## src/rtl/seq_mult_param.sv

```systemverilog
// Parametrised sequential shift-add multiplier with optional radix-2 Booth (signed) mode.
// One ADD/SHIFT pair per operand bit; fixed latency of 2*WIDTH+1 cycles from Load to Done.
module seq_mult_param #(
    parameter int unsigned WIDTH     = 8,
    parameter bit          SIGNED_EN = 1'b1
) (
    input  logic               Clk,
    input  logic               rst_n,
    input  logic               St,
    input  logic               Sgn,
    input  logic [WIDTH-1:0]   A,
    input  logic [WIDTH-1:0]   B,
    output logic               Idle,
    output logic               Load,
    output logic               Ad,
    output logic               Sh,
    output logic               Done,
    output logic [2*WIDTH-1:0] P
);

    localparam int unsigned CW = $clog2(WIDTH);
    localparam int unsigned AW = WIDTH + 1;

    typedef enum logic [1:0] {
        S_IDLE  = 2'd0,
        S_ADD   = 2'd1,
        S_SHIFT = 2'd2,
        S_DONE  = 2'd3
    } state_t;

    state_t           state;
    logic [CW-1:0]    cnt;
    logic [WIDTH-1:0] a_reg;
    logic [AW-1:0]    acc;
    logic [WIDTH-1:0] q;
    logic             q_m1;
    logic             mode;

    logic             add_op;
    logic             sub_op;
    logic [AW-1:0]    a_ext;
    logic [AW-1:0]    acc_base;
    logic [AW-1:0]    acc_next;

    // Unsigned: acc[WIDTH] is the carry of the last add and is dropped before the next one.
    // Signed: acc is a true (WIDTH+1)-bit two's-complement value so -2^(W-1) can be negated.
    always_comb begin
        add_op   = 1'b0;
        sub_op   = 1'b0;
        a_ext    = {1'b0, a_reg};
        acc_base = {1'b0, acc[WIDTH-1:0]};
        if (mode) begin
            add_op   = ~q[0] & q_m1;
            sub_op   = q[0] & ~q_m1;
            a_ext    = {a_reg[WIDTH-1], a_reg};
            acc_base = acc;
        end else begin
            add_op   = q[0];
        end
        acc_next = acc_base;
        if (sub_op)
            acc_next = acc_base - a_ext;
        else if (add_op)
            acc_next = acc_base + a_ext;
    end

    assign Idle = (state == S_IDLE);
    assign Load = (state == S_IDLE) && St;
    assign Ad   = (state == S_ADD) && (add_op || sub_op);
    assign Sh   = (state == S_SHIFT);
    assign Done = (state == S_DONE);

    always_ff @(posedge Clk) begin
        if (!rst_n) begin
            state <= S_IDLE;
            cnt   <= '0;
            a_reg <= '0;
            acc   <= '0;
            q     <= '0;
            q_m1  <= 1'b0;
            mode  <= 1'b0;
            P     <= '0;
        end else begin
            case (state)
                S_IDLE: begin
                    if (St) begin
                        a_reg <= A;
                        q     <= B;
                        q_m1  <= 1'b0;
                        acc   <= '0;
                        mode  <= Sgn & SIGNED_EN;
                        cnt   <= CW'(WIDTH - 1);
                        state <= S_ADD;
                    end
                end
                S_ADD: begin
                    acc   <= acc_next;
                    state <= S_SHIFT;
                end
                S_SHIFT: begin
                    // acc[WIDTH] is the carry (unsigned) or the sign (signed): same fill either way.
                    acc  <= {acc[WIDTH], acc[WIDTH:1]};
                    q    <= {acc[0], q[WIDTH-1:1]};
                    q_m1 <= q[0];
                    if (cnt == '0) begin
                        P     <= {acc, q[WIDTH-1:1]};
                        state <= S_DONE;
                    end else begin
                        cnt   <= cnt - CW'(1);
                        state <= S_ADD;
                    end
                end
                S_DONE: begin
                    state <= S_IDLE;
                end
                default: begin
                    state <= S_IDLE;
                end
            endcase
        end
    end

endmodule

```

## config.mk

```make
export PLATFORM = asap7
export DESIGN_NAME = seq_mult_param
export DESIGN_NICKNAME = d
export VERILOG_FILES = /design/src/rtl/seq_mult_param.sv
export SDC_FILE = /design/constraint.sdc
export NUM_CORES = 1
export LEC_CHECK = 0
export BUFFER_PORTS_ARGS = -buffer_cell BUFx2_ASAP7_75t_R
export CORE_AREA = 1.2 1.2 10 10.2
export CORNER = BC
export CTS_CLUSTER_DIAMETER = 5
export DETAILED_ROUTE_END_ITERATION = 8
export DIE_AREA = 0 0 11.2 11.4
export HOLD_SLACK_MARGIN = 6.0
export PLACE_DENSITY = 0.81
export SETUP_SLACK_MARGIN = 40.0
export SKIP_LAST_GASP = 1
export SLEW_MARGIN = 20
export SYNTH_ARGS = -nofsm -noshare
export SYNTH_HDL_FRONTEND = slang
export SYNTH_SLANG_ARGS = --single-unit
```

## constraint.sdc

```tcl
# times in ps, capacitances in fF
create_clock -name Clk -period 310 [get_ports Clk]
set_clock_uncertainty 5 [all_clocks]
set_input_delay 62 -clock Clk [delete_from_list [all_inputs] [get_ports Clk]]
set_output_delay 62 -clock Clk [all_outputs]
set_load 10 [all_outputs]
```

==> metrics, run 1 <==
run status=completed; final WL=855 um; Mapped Cells=356; Pwr Total=641.7 uW; cell taking the most area after synthesis=DFFHQNx1; first drt pass iteration count=4; register area share after synthesis=0.3149; clock slew at reported path FFs=36 ps; Leak=32.06 nW; M2 usage=0.1949; Syn Nets=378; sw frac=0.3134; leading cell type in the layout, fill and taps excluded=INVx1; Logic pwr share=0.294; fin cells=447; placed cell areas=47.62 um^2; CTS H-Tree Depth=2; RSZ-0062 raised after global routing=no; Num CTS Buffers=5; r2r endpoint=acc[7]$_SDFFE_PN0P_; max-cap violation count=0; grt ovf=0; antenna-violating nets left=0; DR vias/cell=7.311; most frequent cells in the layout=INVx1 (49), DFFHQNx1 (47), BUFx2 (44); first-pass GRT wire length=1408 um; largest reg by FF count=P; Critical Path Source Type=flop; CTS tree=done; Layout area overhead=10.23%; Total Die Area=127.7 um^2; post-route cell area=49.00 um^2; worst slack, placed=59.92 ps; worst-margin pin slew=103.3 ps; Post-synth ARST share=0; final setup TNS=0 ps; yosys warns=1; Initial Util=0.5881; Hold EP=a_reg[3]$_SDFFE_PN0P_; Pwr per Cell Area=13090 mW/mm^2; hold path depth=2; Critical Path RT=243 ps; CTS max path bufs=2; largest net degree at the start of global routing=43; P_sw=201.1 uW; layer with the highest usage=M2; hold slack=30.68 ps; Crit Path Category=flop to output port; Final Hold Viols=0; worst r2r src=acc[1]$_SDFFE_PN0P_; share of cells above drive strength 1=0.4674; Setup Fix Bufs, Post-CTS=0; CTS Sinks=48; vias in the first global route=3065; VDD IR max=3.502 mV; M3 usage=0.1564; die width=11.20 um; syn avg cell area=0.1249 um^2; Synth cell types=35; Total Routing Usage GR=0.08182; port bufs=40; clock share of power=0.273; Final min period=261.6 ps; HP Class=input port to flop; Largest register FFs=16; fmax=3822 MHz; Max-slew headroom=0.6772; root buf cell=BUFx2; Synth area leaders=DFFHQNx1 (31%), OA211x2 (11%), NAND2x1 (7.1%); register bit total from synthesis=48; fin util=0.6483; Critical Path AT=195 ps; DIE HEIGHT=11.40 um; prevailing post-synth register cell=DFFHQNx1; sequential power share=0.432; final setup fails=0; Core ar.=75.58 um^2; Tcrit/Tclk final=0.8439; R2R Setup Slk=57 ps; DR iter-0 viols=150; Post-Syn Area=44.45 um^2; vias post-DR=3268; Clk Latency, worst-skew pair=44 ps; setup slack after layout=48.38 ps; Top Registers=P (16), acc (9); placed wire-length estimate=631.2 um; internal power=440.5 uW; M4 usage=0.02778; R2R depth=7; Final nets=404; row count=32; ANT cells=0; min-delay src=A[3]; final slew viol count=0; Synth top area share=0.3149; CP endpoint kind=output port; Placer Congestion=0.6235; CP max FO=12; Post-Place Cells=439; DR WL/cell=1.913 um; DRC=0; I/O Pins=41
==> layout make-up <==
class	instances	area, um^2
flip-flops and latches	48	14.01
clock buffers	7	1.035
repair buffers	43	3.193
inverters	49	2.143
clock inverters	1	0.3208
fillers	417	26.58
multi-input cells	235	26.43
well taps	64	1.866
==> Yosys cell counts (7+ instances only) <==
| cell | n |
|---|---|
| AND2x2 | 19 |
| BUFx2 | 21 |
| AO22x1 | 8 |
| OA211x2 | 42 |
| AO21x1 | 9 |
| XNOR2x2 | 11 |
| MAJx2 | 7 |
| OR2x2 | 17 |
| INVx1 | 49 |
| DFFHQNx1 | 48 |
| AO32x1 | 7 |
| OA21x2 | 19 |
| NOR2x1 | 8 |
| AOI211x1 | 8 |
| NAND2x1 | 36 |
==> per-layer routing <==
metal / vias up / routed length, um
M5: 0 / 23
M3: 201 / 401
M2: 1760 / 328
M1: 1276 / -
M7: - / 0
M4: 31 / 102
M6: 0 / 0
==> how the worst max path moves through the flow <==
stage                                to  cells after the start                   from  slack, ps
finish                               Ad                      4  state[0]$_SDFFE_PN0P_         48
global placement    acc[7]$_SDFFE_PN0P_                      7    acc[1]$_SDFFE_PN0P_         64
global route                         Ad                      4  state[0]$_SDFFE_PN0P_         41
CTS                                Load                      4  state[0]$_SDFFE_PN0P_         43
detailed placement  acc[7]$_SDFFE_PN0P_                      7    acc[1]$_SDFFE_PN0P_         60
floorplan           acc[7]$_SDFFE_PN0P_                      7    acc[1]$_SDFFE_PN0P_         69
==> kinds of logic after synthesis <==
family,Yosys count,share of synthesized area
adder cells (fa/ha/maj),9,0.02985
buffers and inverters,73,0.09052
XOR/XNOR,18,0.06527
AO/OA/AOI/OAI,112,0.3080
AND/OR/NAND/NOR,96,0.1915
flip-flops,48,0.3149
==> critical path, stage by stage (launching register included) <==
cell and delay [ps]:
DFFHQNx2 58, INVx1 12, AND2x2 27, AND2x2 23, BUFx2 28
==> power by group through the flow <==
stage | sequential (mW) | clock [mW] | combinational [mW]
floorplan | 0.278 | 0 | 0.174
global placement | 0.286 | 0 | 0.186
detailed placement | 0.286 | 0 | 0.188
CTS | 0.277 | 0.176 | 0.188
global route | 0.279 | 0.183 | 0.196
finish | 0.277 | 0.175 | 0.189
==> what timing repair did <==
item | in CTS | in global routing
hold buffers | 0 | 0
setup endpoints to repair | 0 | 2
resized for setup | 0 | 2
endpoints found under the hold margin | 0 | 0
No activity file was read; power rests on OpenSTA's default activity.
==> run 2, diff against run 1 <==
--- a/config.mk
+++ b/config.mk
@@ -5,14 +5,15 @@
 export SDC_FILE = /design/constraint.sdc
 export NUM_CORES = 1
 export LEC_CHECK = 0
+export ABC_AREA = 1
 export BUFFER_PORTS_ARGS = -buffer_cell BUFx2_ASAP7_75t_R
-export CORE_AREA = 1.2 1.2 10 10.2
+export CORE_AREA = 1.2 1.2 10.4 10.6
 export CORNER = BC
 export CTS_CLUSTER_DIAMETER = 5
 export DETAILED_ROUTE_END_ITERATION = 8
-export DIE_AREA = 0 0 11.2 11.4
+export DIE_AREA = 0 0 11.6 11.8
 export HOLD_SLACK_MARGIN = 6.0
-export PLACE_DENSITY = 0.81
+export PLACE_DENSITY = 0.8
 export SETUP_SLACK_MARGIN = 40.0
 export SKIP_LAST_GASP = 1
 export SLEW_MARGIN = 20
==> constraint.sdc (replaced) <==
# times in ps, capacitances in fF
create_clock -name Clk -period 250 [get_ports Clk]
set_clock_uncertainty 5 [all_clocks]
set_input_delay 50 -clock Clk [delete_from_list [all_inputs] [get_ports Clk]]
set_output_delay 50 -clock Clk [all_outputs]
set_load 10 [all_outputs]
==> run 2 against run 1 <==
Sequential share of layout area down 4.6 points. First-iteration DRC count fell by 63%. Sequential power increased by 28%. Final cell count rose by 27%. Synthesized cell count rose by 17%. Combinational power rose to 2.5 times the previous value. Routed wire length rose by 27%. Die area rose by 7.2%. Synthesized area up 8.7%. Worst setup slack worse by 26 ps. Highest routed layer is now M6.
==> metrics, run 2 <==
fmax=4385 MHz; final setup TNS=0 ps (unchanged); DR WL/cell=1.915 um (+0.14%); CP top delay family=flip-flops; DRC=0 (unchanged); placed cell areas=52.56 um^2 (+10%); clock slew at reported path FFs=33 ps (-3 ps); wire length on M3=564 um (+41%); vias post-DR=3828 (+17%); CTS max path bufs=2 (unchanged); sequential power share=0.345 (-0.087); fin util=0.6986 (+0.05023); Largest register FFs=16 (unchanged); post-route cell area=58.52 um^2 (+19%); register area share after synthesis=0.2898 (-0.02509); Final nets=521 (+29%); clock share of power=0.189 (-0.084); Layout area overhead=21.16%; HP Class=input port to flop; simple-gate portion of the synthesized area=0.2004 (+0.008884); final setup fails=0 (unchanged); root buf cell=BUFx2; Crit Path Category=flop to output port; Final Hold Viols=0 (unchanged); CTS Sinks=48 (unchanged); leading cell type in the layout, fill and taps excluded=OA21x2; ANT cells=0 (unchanged); worst-margin pin slew=100.1 ps (-3.207 ps); largest reg by FF count=P; first drt pass iteration count=4 (unchanged); port bufs=40 (unchanged); final slew viol count=0 (unchanged); prevailing post-synth register cell=DFFHQNx1; Critical Path RT=195 ps (-48 ps); Core ar.=83.78 um^2 (+11%); Pwr per Cell Area=17530 mW/mm^2 (+34%); placed wire-length estimate=775.1 um (+23%); antenna-violating nets left=0 (unchanged); Final min period=228.0 ps; Clk Latency, worst-skew pair=42 ps (-2 ps); most frequent cells after synthesis=OA21x2 (74), INVx1 (61), DFFHQNx1 (48), NOR2x1 (35), AO21x1 (33); internal power=632.7 uW (+44%); R2R Setup Slk=34 ps (-23 ps); largest family of logic cells by synthesized area=compound AO/OA/AOI/OAI gates; cell taking the most area after synthesis=DFFHQNx1; vias in the first global route=3573 (+17%); Num CTS Buffers=5 (unchanged); min-delay src=A[5]; setup slack after layout=21.96 ps (-26.41 ps); Critical Path AT=173 ps (-22 ps); Hold EP=a_reg[5]$_SDFFE_PN0P_; R2R depth=12 (+5); Leak=40.61 nW (+27%); DIE HEIGHT=11.80 um (+3.5%); Max-slew headroom=0.6872 (+0.01002); adder-cell share of the synthesized area=0.01117 (-0.01868); Placer Congestion=0.6157 (-1.3%); post-route M2 wirelength=371 um (+13%); I/O Pins=41 (unchanged); CTS H-Tree Depth=2 (unchanged); final WL=1088 um (+27%); Synth area leaders=DFFHQNx1 (29%), OA21x2 (16%), AOI21x1 (7.5%); Total Routing Usage GR=0.09395 (+0.01213); crit-path cells=INVx4 > AO21x2 > OAI21x1 > NAND2x2 > AND2x4 > BUFx12f; CTS tree=done; Total Die Area=136.9 um^2 (+7.2%); Mapped Cells=417 (+17%); Post-Place Cells=516 (+18%); Hold-fix buffers, CTS=0 (unchanged); Pwr Total=1.026 mW (+60%); Post-synth ARST share=0 (unchanged); max-cap violation count=0 (unchanged); compound-cell area share of the yosys netlist=0.3607 (+0.05273); XOR/XNOR share of the synthesized area=0.03320 (-0.03206); Synth top area share=0.2898 (-0.02509); VDD IR max=4.909 mV (+40%); CP endpoint kind=output port; grt ovf=0 (unchanged); hold path depth=2 (unchanged); yosys warns=1 (unchanged); worst slack, placed=24.16 ps (-35.76 ps); r2r endpoint=acc[8]$_SDFFE_PN0P_; DR iter-0 viols=55 (-63%); first-pass GRT wire length=1677 um (+19%); Post-Syn Area=48.30 um^2 (+8.7%); RSZ-0062 raised after global routing=yes; share of cells above drive strength 1=0.4560 (-0.01136); DR vias/cell=6.739 (-7.8%); critical path's slowest cell=DFFHQNx1; Initial Util=0.5766 (-0.01157); most frequent cell after synthesis=OA21x2; P_sw=393.2 uW (+96%); Tcrit/Tclk final=0.9121; run status=completed; CP max FO=4 (-8); Worst path max stage delay=50 ps (-8 ps); Critical Path Source Type=flop; sw frac=0.3832 (+0.06985); die width=11.60 um (+3.6%); Top Registers=P (16), acc (9); most frequent cells in the layout=OA21x2 (74), INVx1 (58), BUFx3 (52); critical path buffer and inverter count=2 (unchanged); Synth cell types=35 (unchanged); Syn Nets=439 (+16%); M4 Wirelength=115 um (+13%); worst r2r src=acc[0]$_SDFFE_PN0P_; largest net degree at the start of global routing=34 (-21%); fin cells=568 (+27%); Logic pwr share=0.466 (+0.172); syn avg cell area=0.1158 um^2 (-7.2%); hold slack=14.39 ps (-16.29 ps); register bit total from synthesis=48 (unchanged); row count=34 (+6.3%)
## run 2: cell count changes after synthesis, moves of 7 or more
| cell | before | now |
|---|---|---|
| OA21x2 | 19 | 74 |
| OA211x2 | 42 | 0 |
| AOI21x1 | 1 | 31 |
| NOR2x1 | 8 | 35 |
| AO21x1 | 9 | 33 |
| OR2x2 | 17 | 0 |
| OAI21x1 | 6 | 22 |
| AND2x2 | 19 | 7 |
| INVx1 | 49 | 61 |
| AOI211x1 | 8 | 0 |
| BUFx2 | 21 | 13 |
| NAND2x1 | 36 | 28 |
| XNOR2x2 | 11 | 4 |
## run 2: per-layer routing
metal / part of all wire / GRT usage / vias up
M2: 0.34 / 0.1995 / 2035
M5: 0.032 / 0.02220 / 2
M4: 0.11 / 0.02083 / 36
M3: 0.52 / 0.2098 / 239
M6: 0.00092 / 0 / 0
M1: - / - / 1516
M7: 0 / 0 / -
## run 2: worst max path at each step
stage / startpoint / cells after the start / slack [ps] / to
6_report: mode$_SDFFE_PN0P_ / 6 / 22 / Ad
5_1_grt: mode$_SDFFE_PN0P_ / 6 / 16 / Ad
4_1_cts: mode$_SDFFE_PN0P_ / 6 / 20 / Ad
3_5_place_dp: a_reg[0]$_SDFFE_PN0P_ / 10 / 24 / acc[6]$_SDFFE_PN0P_
3_3_place_gp: a_reg[0]$_SDFFE_PN0P_ / 10 / 26 / acc[6]$_SDFFE_PN0P_
2_1_floorplan: a_reg[0]$_SDFFE_PN0P_ / 12 / 41 / acc[8]$_SDFFE_PN0P_
## run 2: final cells by class
class                      instances  area, um^2
multi-input combinational        278       29.70
fill                             414       25.25
sequential                        48       14.07
timing repair buffer              95       8.311
inverter                          71       3.470
tap                               68       1.983
clock buffer                       8      0.9914
## run 2: logic make-up (layout without fill, tap and decap cells)
family,Yosys count,count (layout)
compound gates,166,166
xor+xnor,10,10
fa+ha+maj,3,3
buf+inv,91,174
flops,48,48
simple gates,99,99
## run 2: repair_timing
action,4_1_cts,5_1_grt
pin swaps,7,10
setup buffers,23,21
setup endpoints to repair,9,9
hold endpoints to repair,0,0
resized for setup,20,9
## run 2: power groups by stage
stage          clock network (mW)  logic, mW  registers [mW]
2_1_floorplan                   0      0.376           0.357
3_3_place_gp                    0      0.409           0.368
3_5_place_dp                    0      0.412           0.368
4_1_cts                     0.193      0.443           0.355
5_1_grt                     0.200      0.494           0.356
6_report                    0.194      0.478           0.354
==> run 3, diff against run 2 <==
--- a/config.mk
+++ b/config.mk
@@ -9,7 +9,7 @@
 export BUFFER_PORTS_ARGS = -buffer_cell BUFx2_ASAP7_75t_R
 export CORE_AREA = 1.2 1.2 10.4 10.6
 export CORNER = BC
-export CTS_CLUSTER_DIAMETER = 5
+export CTS_CLUSTER_DIAMETER = 25
 export DETAILED_ROUTE_END_ITERATION = 8
 export DIE_AREA = 0 0 11.6 11.8
 export HOLD_SLACK_MARGIN = 6.0
==> constraint.sdc (replaced) <==
# times in ps, capacitances in fF
create_clock -name Clk -period 220 [get_ports Clk]
set_clock_uncertainty 5 [all_clocks]
set_input_delay 44 -clock Clk [delete_from_list [all_inputs] [get_ports Clk]]
set_output_delay 44 -clock Clk [all_outputs]
set_load 10 [all_outputs]
==> run 3 against run 2 <==
Sequential cell count unchanged. Routed wire length rose by 11%. Largest cell class unchanged. Cell area up 8.0%. Critical path type unchanged. Sequential share of layout area down 1.7 points. First-iteration DRC count increased by 18%. Clock-buffer cell count stayed put. The run now ends with setup timing unresolved. Die area is the same. Power is 21% higher. Combinational power is 28% higher. Worst setup slack worse by 27 ps.
==> metrics, run 3 (same netlist as run 2, synthesis figures left out) <==
root buf cell=BUFx2; CTS Sinks=48 (unchanged); final setup fails=2 (+2); crit path to=Ad; vias post-DR=4114 (+7.5%); CTS tree=done; Initial Util=0.5766 (unchanged); first-pass GRT wire length=1764 um (+5.2%); CP max FO=4 (unchanged); Critical Path AT=176 ps (+3 ps); Tcrit/Tclk final=1.024; Total Routing Usage GR=0.09825 (+0.004304); RSZ-0062 raised after global routing=yes; Core ar.=83.78 um^2 (unchanged); grt ovf=0 (unchanged); Crit Path Category=flop to output port; vias in the first global route=3830 (+7.2%); leading cell type in the layout, fill and taps excluded=OA21x2; CTS H-Tree Depth=2 (unchanged); Final nets=552 (+6.0%); final slew viol count=0 (unchanged); setup slack after layout=-5.254 ps (-27.22 ps); Leak=46.05 nW (+13%); Clk Latency, worst-skew pair=43 ps (+2 ps); placed wire-length estimate=762.8 um (-1.6%); Critical Path RT=171 ps (-24 ps); Max-slew headroom=0.6620 (-0.02516); violated checks=setup timing; hold slack=7.946 ps (-6.446 ps); HP Class=input port to flop; share of cells above drive strength 1=0.5179 (+0.06189); die width=11.60 um (unchanged); R2R Setup Slk=-3 ps (-36 ps); Layout area overhead=30.85%; first drt pass iteration count=4 (unchanged); final WL=1207 um (+11%); Pwr Total=1.238 mW (+21%); Final min period=225.3 ps; Num CTS Buffers=5 (unchanged); worst-margin pin slew=108.2 ps (+8.053 ps); largest net degree at the start of global routing=34 (unchanged); ANT cells=0 (unchanged); clock slew at reported path FFs=35 ps (+2 ps); port bufs=40 (unchanged); max-cap violation count=0 (unchanged); DR WL/cell=2.015 um (+5.2%); worst r2r src=acc[0]$_SDFFE_PN0P_; DR vias/cell=6.868 (+1.9%); Final Hold Viols=0 (unchanged); Largest register FFs=16 (unchanged); row count=34 (unchanged); fmax=4439 MHz; I/O Pins=41 (unchanged); antenna-violating nets left=0 (unchanged); DIE HEIGHT=11.80 um (unchanged); DRC=0 (unchanged); Setup crit start=q[0]$_SDFFE_PN0P_; DR iter-0 viols=65 (+18%); R2R depth=12 (unchanged); Top Registers=P (16), acc (9); r2r endpoint=acc[8]$_SDFFE_PN0P_; VDD IR max=5.739 mV (+17%); largest reg by FF count=P; Pwr per Cell Area=19580 mW/mm^2 (+12%); most frequent cells in the layout=OA21x2 (74), BUFx3 (62), INVx1 (53); CTS max path bufs=2 (unchanged); Critical Path Source Type=flop; Placer Congestion=0.6100 (-0.93%); Total Die Area=136.9 um^2 (unchanged); run status=complete, but fails checks; CP endpoint kind=output port
run 3: cell types whose count changed in the layout (fill, tap and decap cells not counted), sizes merged:
cell | previous run | this run
BUF | 103 | 134
run 3: power breakdown:
group          total [mW]  internal, mW  leakage (nW)  switching [mW]
clock network       0.223         0.108         0.805           0.114
registers           0.402         0.376          8.21          0.0266
logic               0.613         0.284          37.0           0.328
run 3: metrics by stage:
step	cell area [um^2]	utilization	setup TNS [ps]	cells	setup WS, ps
6_report	63.20	0.7544	-7.897	599	-5.254
3_5_place_dp	54.14	0.6462	0	529	6.532
2_1_floorplan	48.97	-	0	417	13.89
4_1_cts	60.94	0.7275	-1.977	580	-1.977
3_3_place_gp	54.14	0.6462	0	529	12.12
5_1_grt	63.20	0.7544	-21.04	599	-11.70
run 3: final cells by class:
| cell class | instances | area [um^2] |
|---|---|---|
| inverter | 71 | 3.674 |
| timing repair buffer | 126 | 12.45 |
| sequential | 48 | 14.14 |
| tap | 68 | 1.983 |
| clock buffer | 8 | 0.9914 |
| fill | 376 | 20.57 |
| multi-input combinational | 278 | 29.96 |
run 3: per-layer routing:
| layer | routed length, um | global-route usage | share of wire |
|---|---|---|---|
| M7 | 0 | 0 | 0 |
| M6 | 0 | 0 | 0 |
| M5 | 36 | 0.02645 | 0.030 |
| M4 | 139 | 0.01939 | 0.12 |
| M3 | 650 | 0.2181 | 0.54 |
| M2 | 380 | 0.2097 | 0.31 |
run 3: how the worst min path moves through the flow:
| stage | from | end | slack (ps) | cells after the start |
|---|---|---|---|---|
| after floorplan | P[11]$_SDFFE_PN0P_ | P[11]$_SDFFE_PN0P_ | 30 | 1 |
| after global placement | P[12]$_SDFFE_PN0P_ | P[12]$_SDFFE_PN0P_ | 31 | 1 |
| after detailed placement | P[13]$_SDFFE_PN0P_ | P[13]$_SDFFE_PN0P_ | 31 | 1 |
| after CTS | A[3] | a_reg[3]$_SDFFE_PN0P_ | 7 | 2 |
| after global routing | A[1] | a_reg[1]$_SDFFE_PN0P_ | 6 | 2 |
| final | A[1] | a_reg[1]$_SDFFE_PN0P_ | 8 | 2 |
run 3: timing repair:
item,in CTS,in global routing
hold endpoints to repair,0,3
resized for setup,57,17
pin swaps,23,26
hold buffers,0,3
cloned,1,0
endpoints found under the setup margin,49,41
setup buffers,42,16
run 3: worst max-delay path, cell delays in order, from the launching register on:
cell,delay [ps]
DFFHQNx1,47
INVx2,12
AND3x2,25
INVx3,7
NAND2x2,10
AND2x4,16
BUFx12f,14
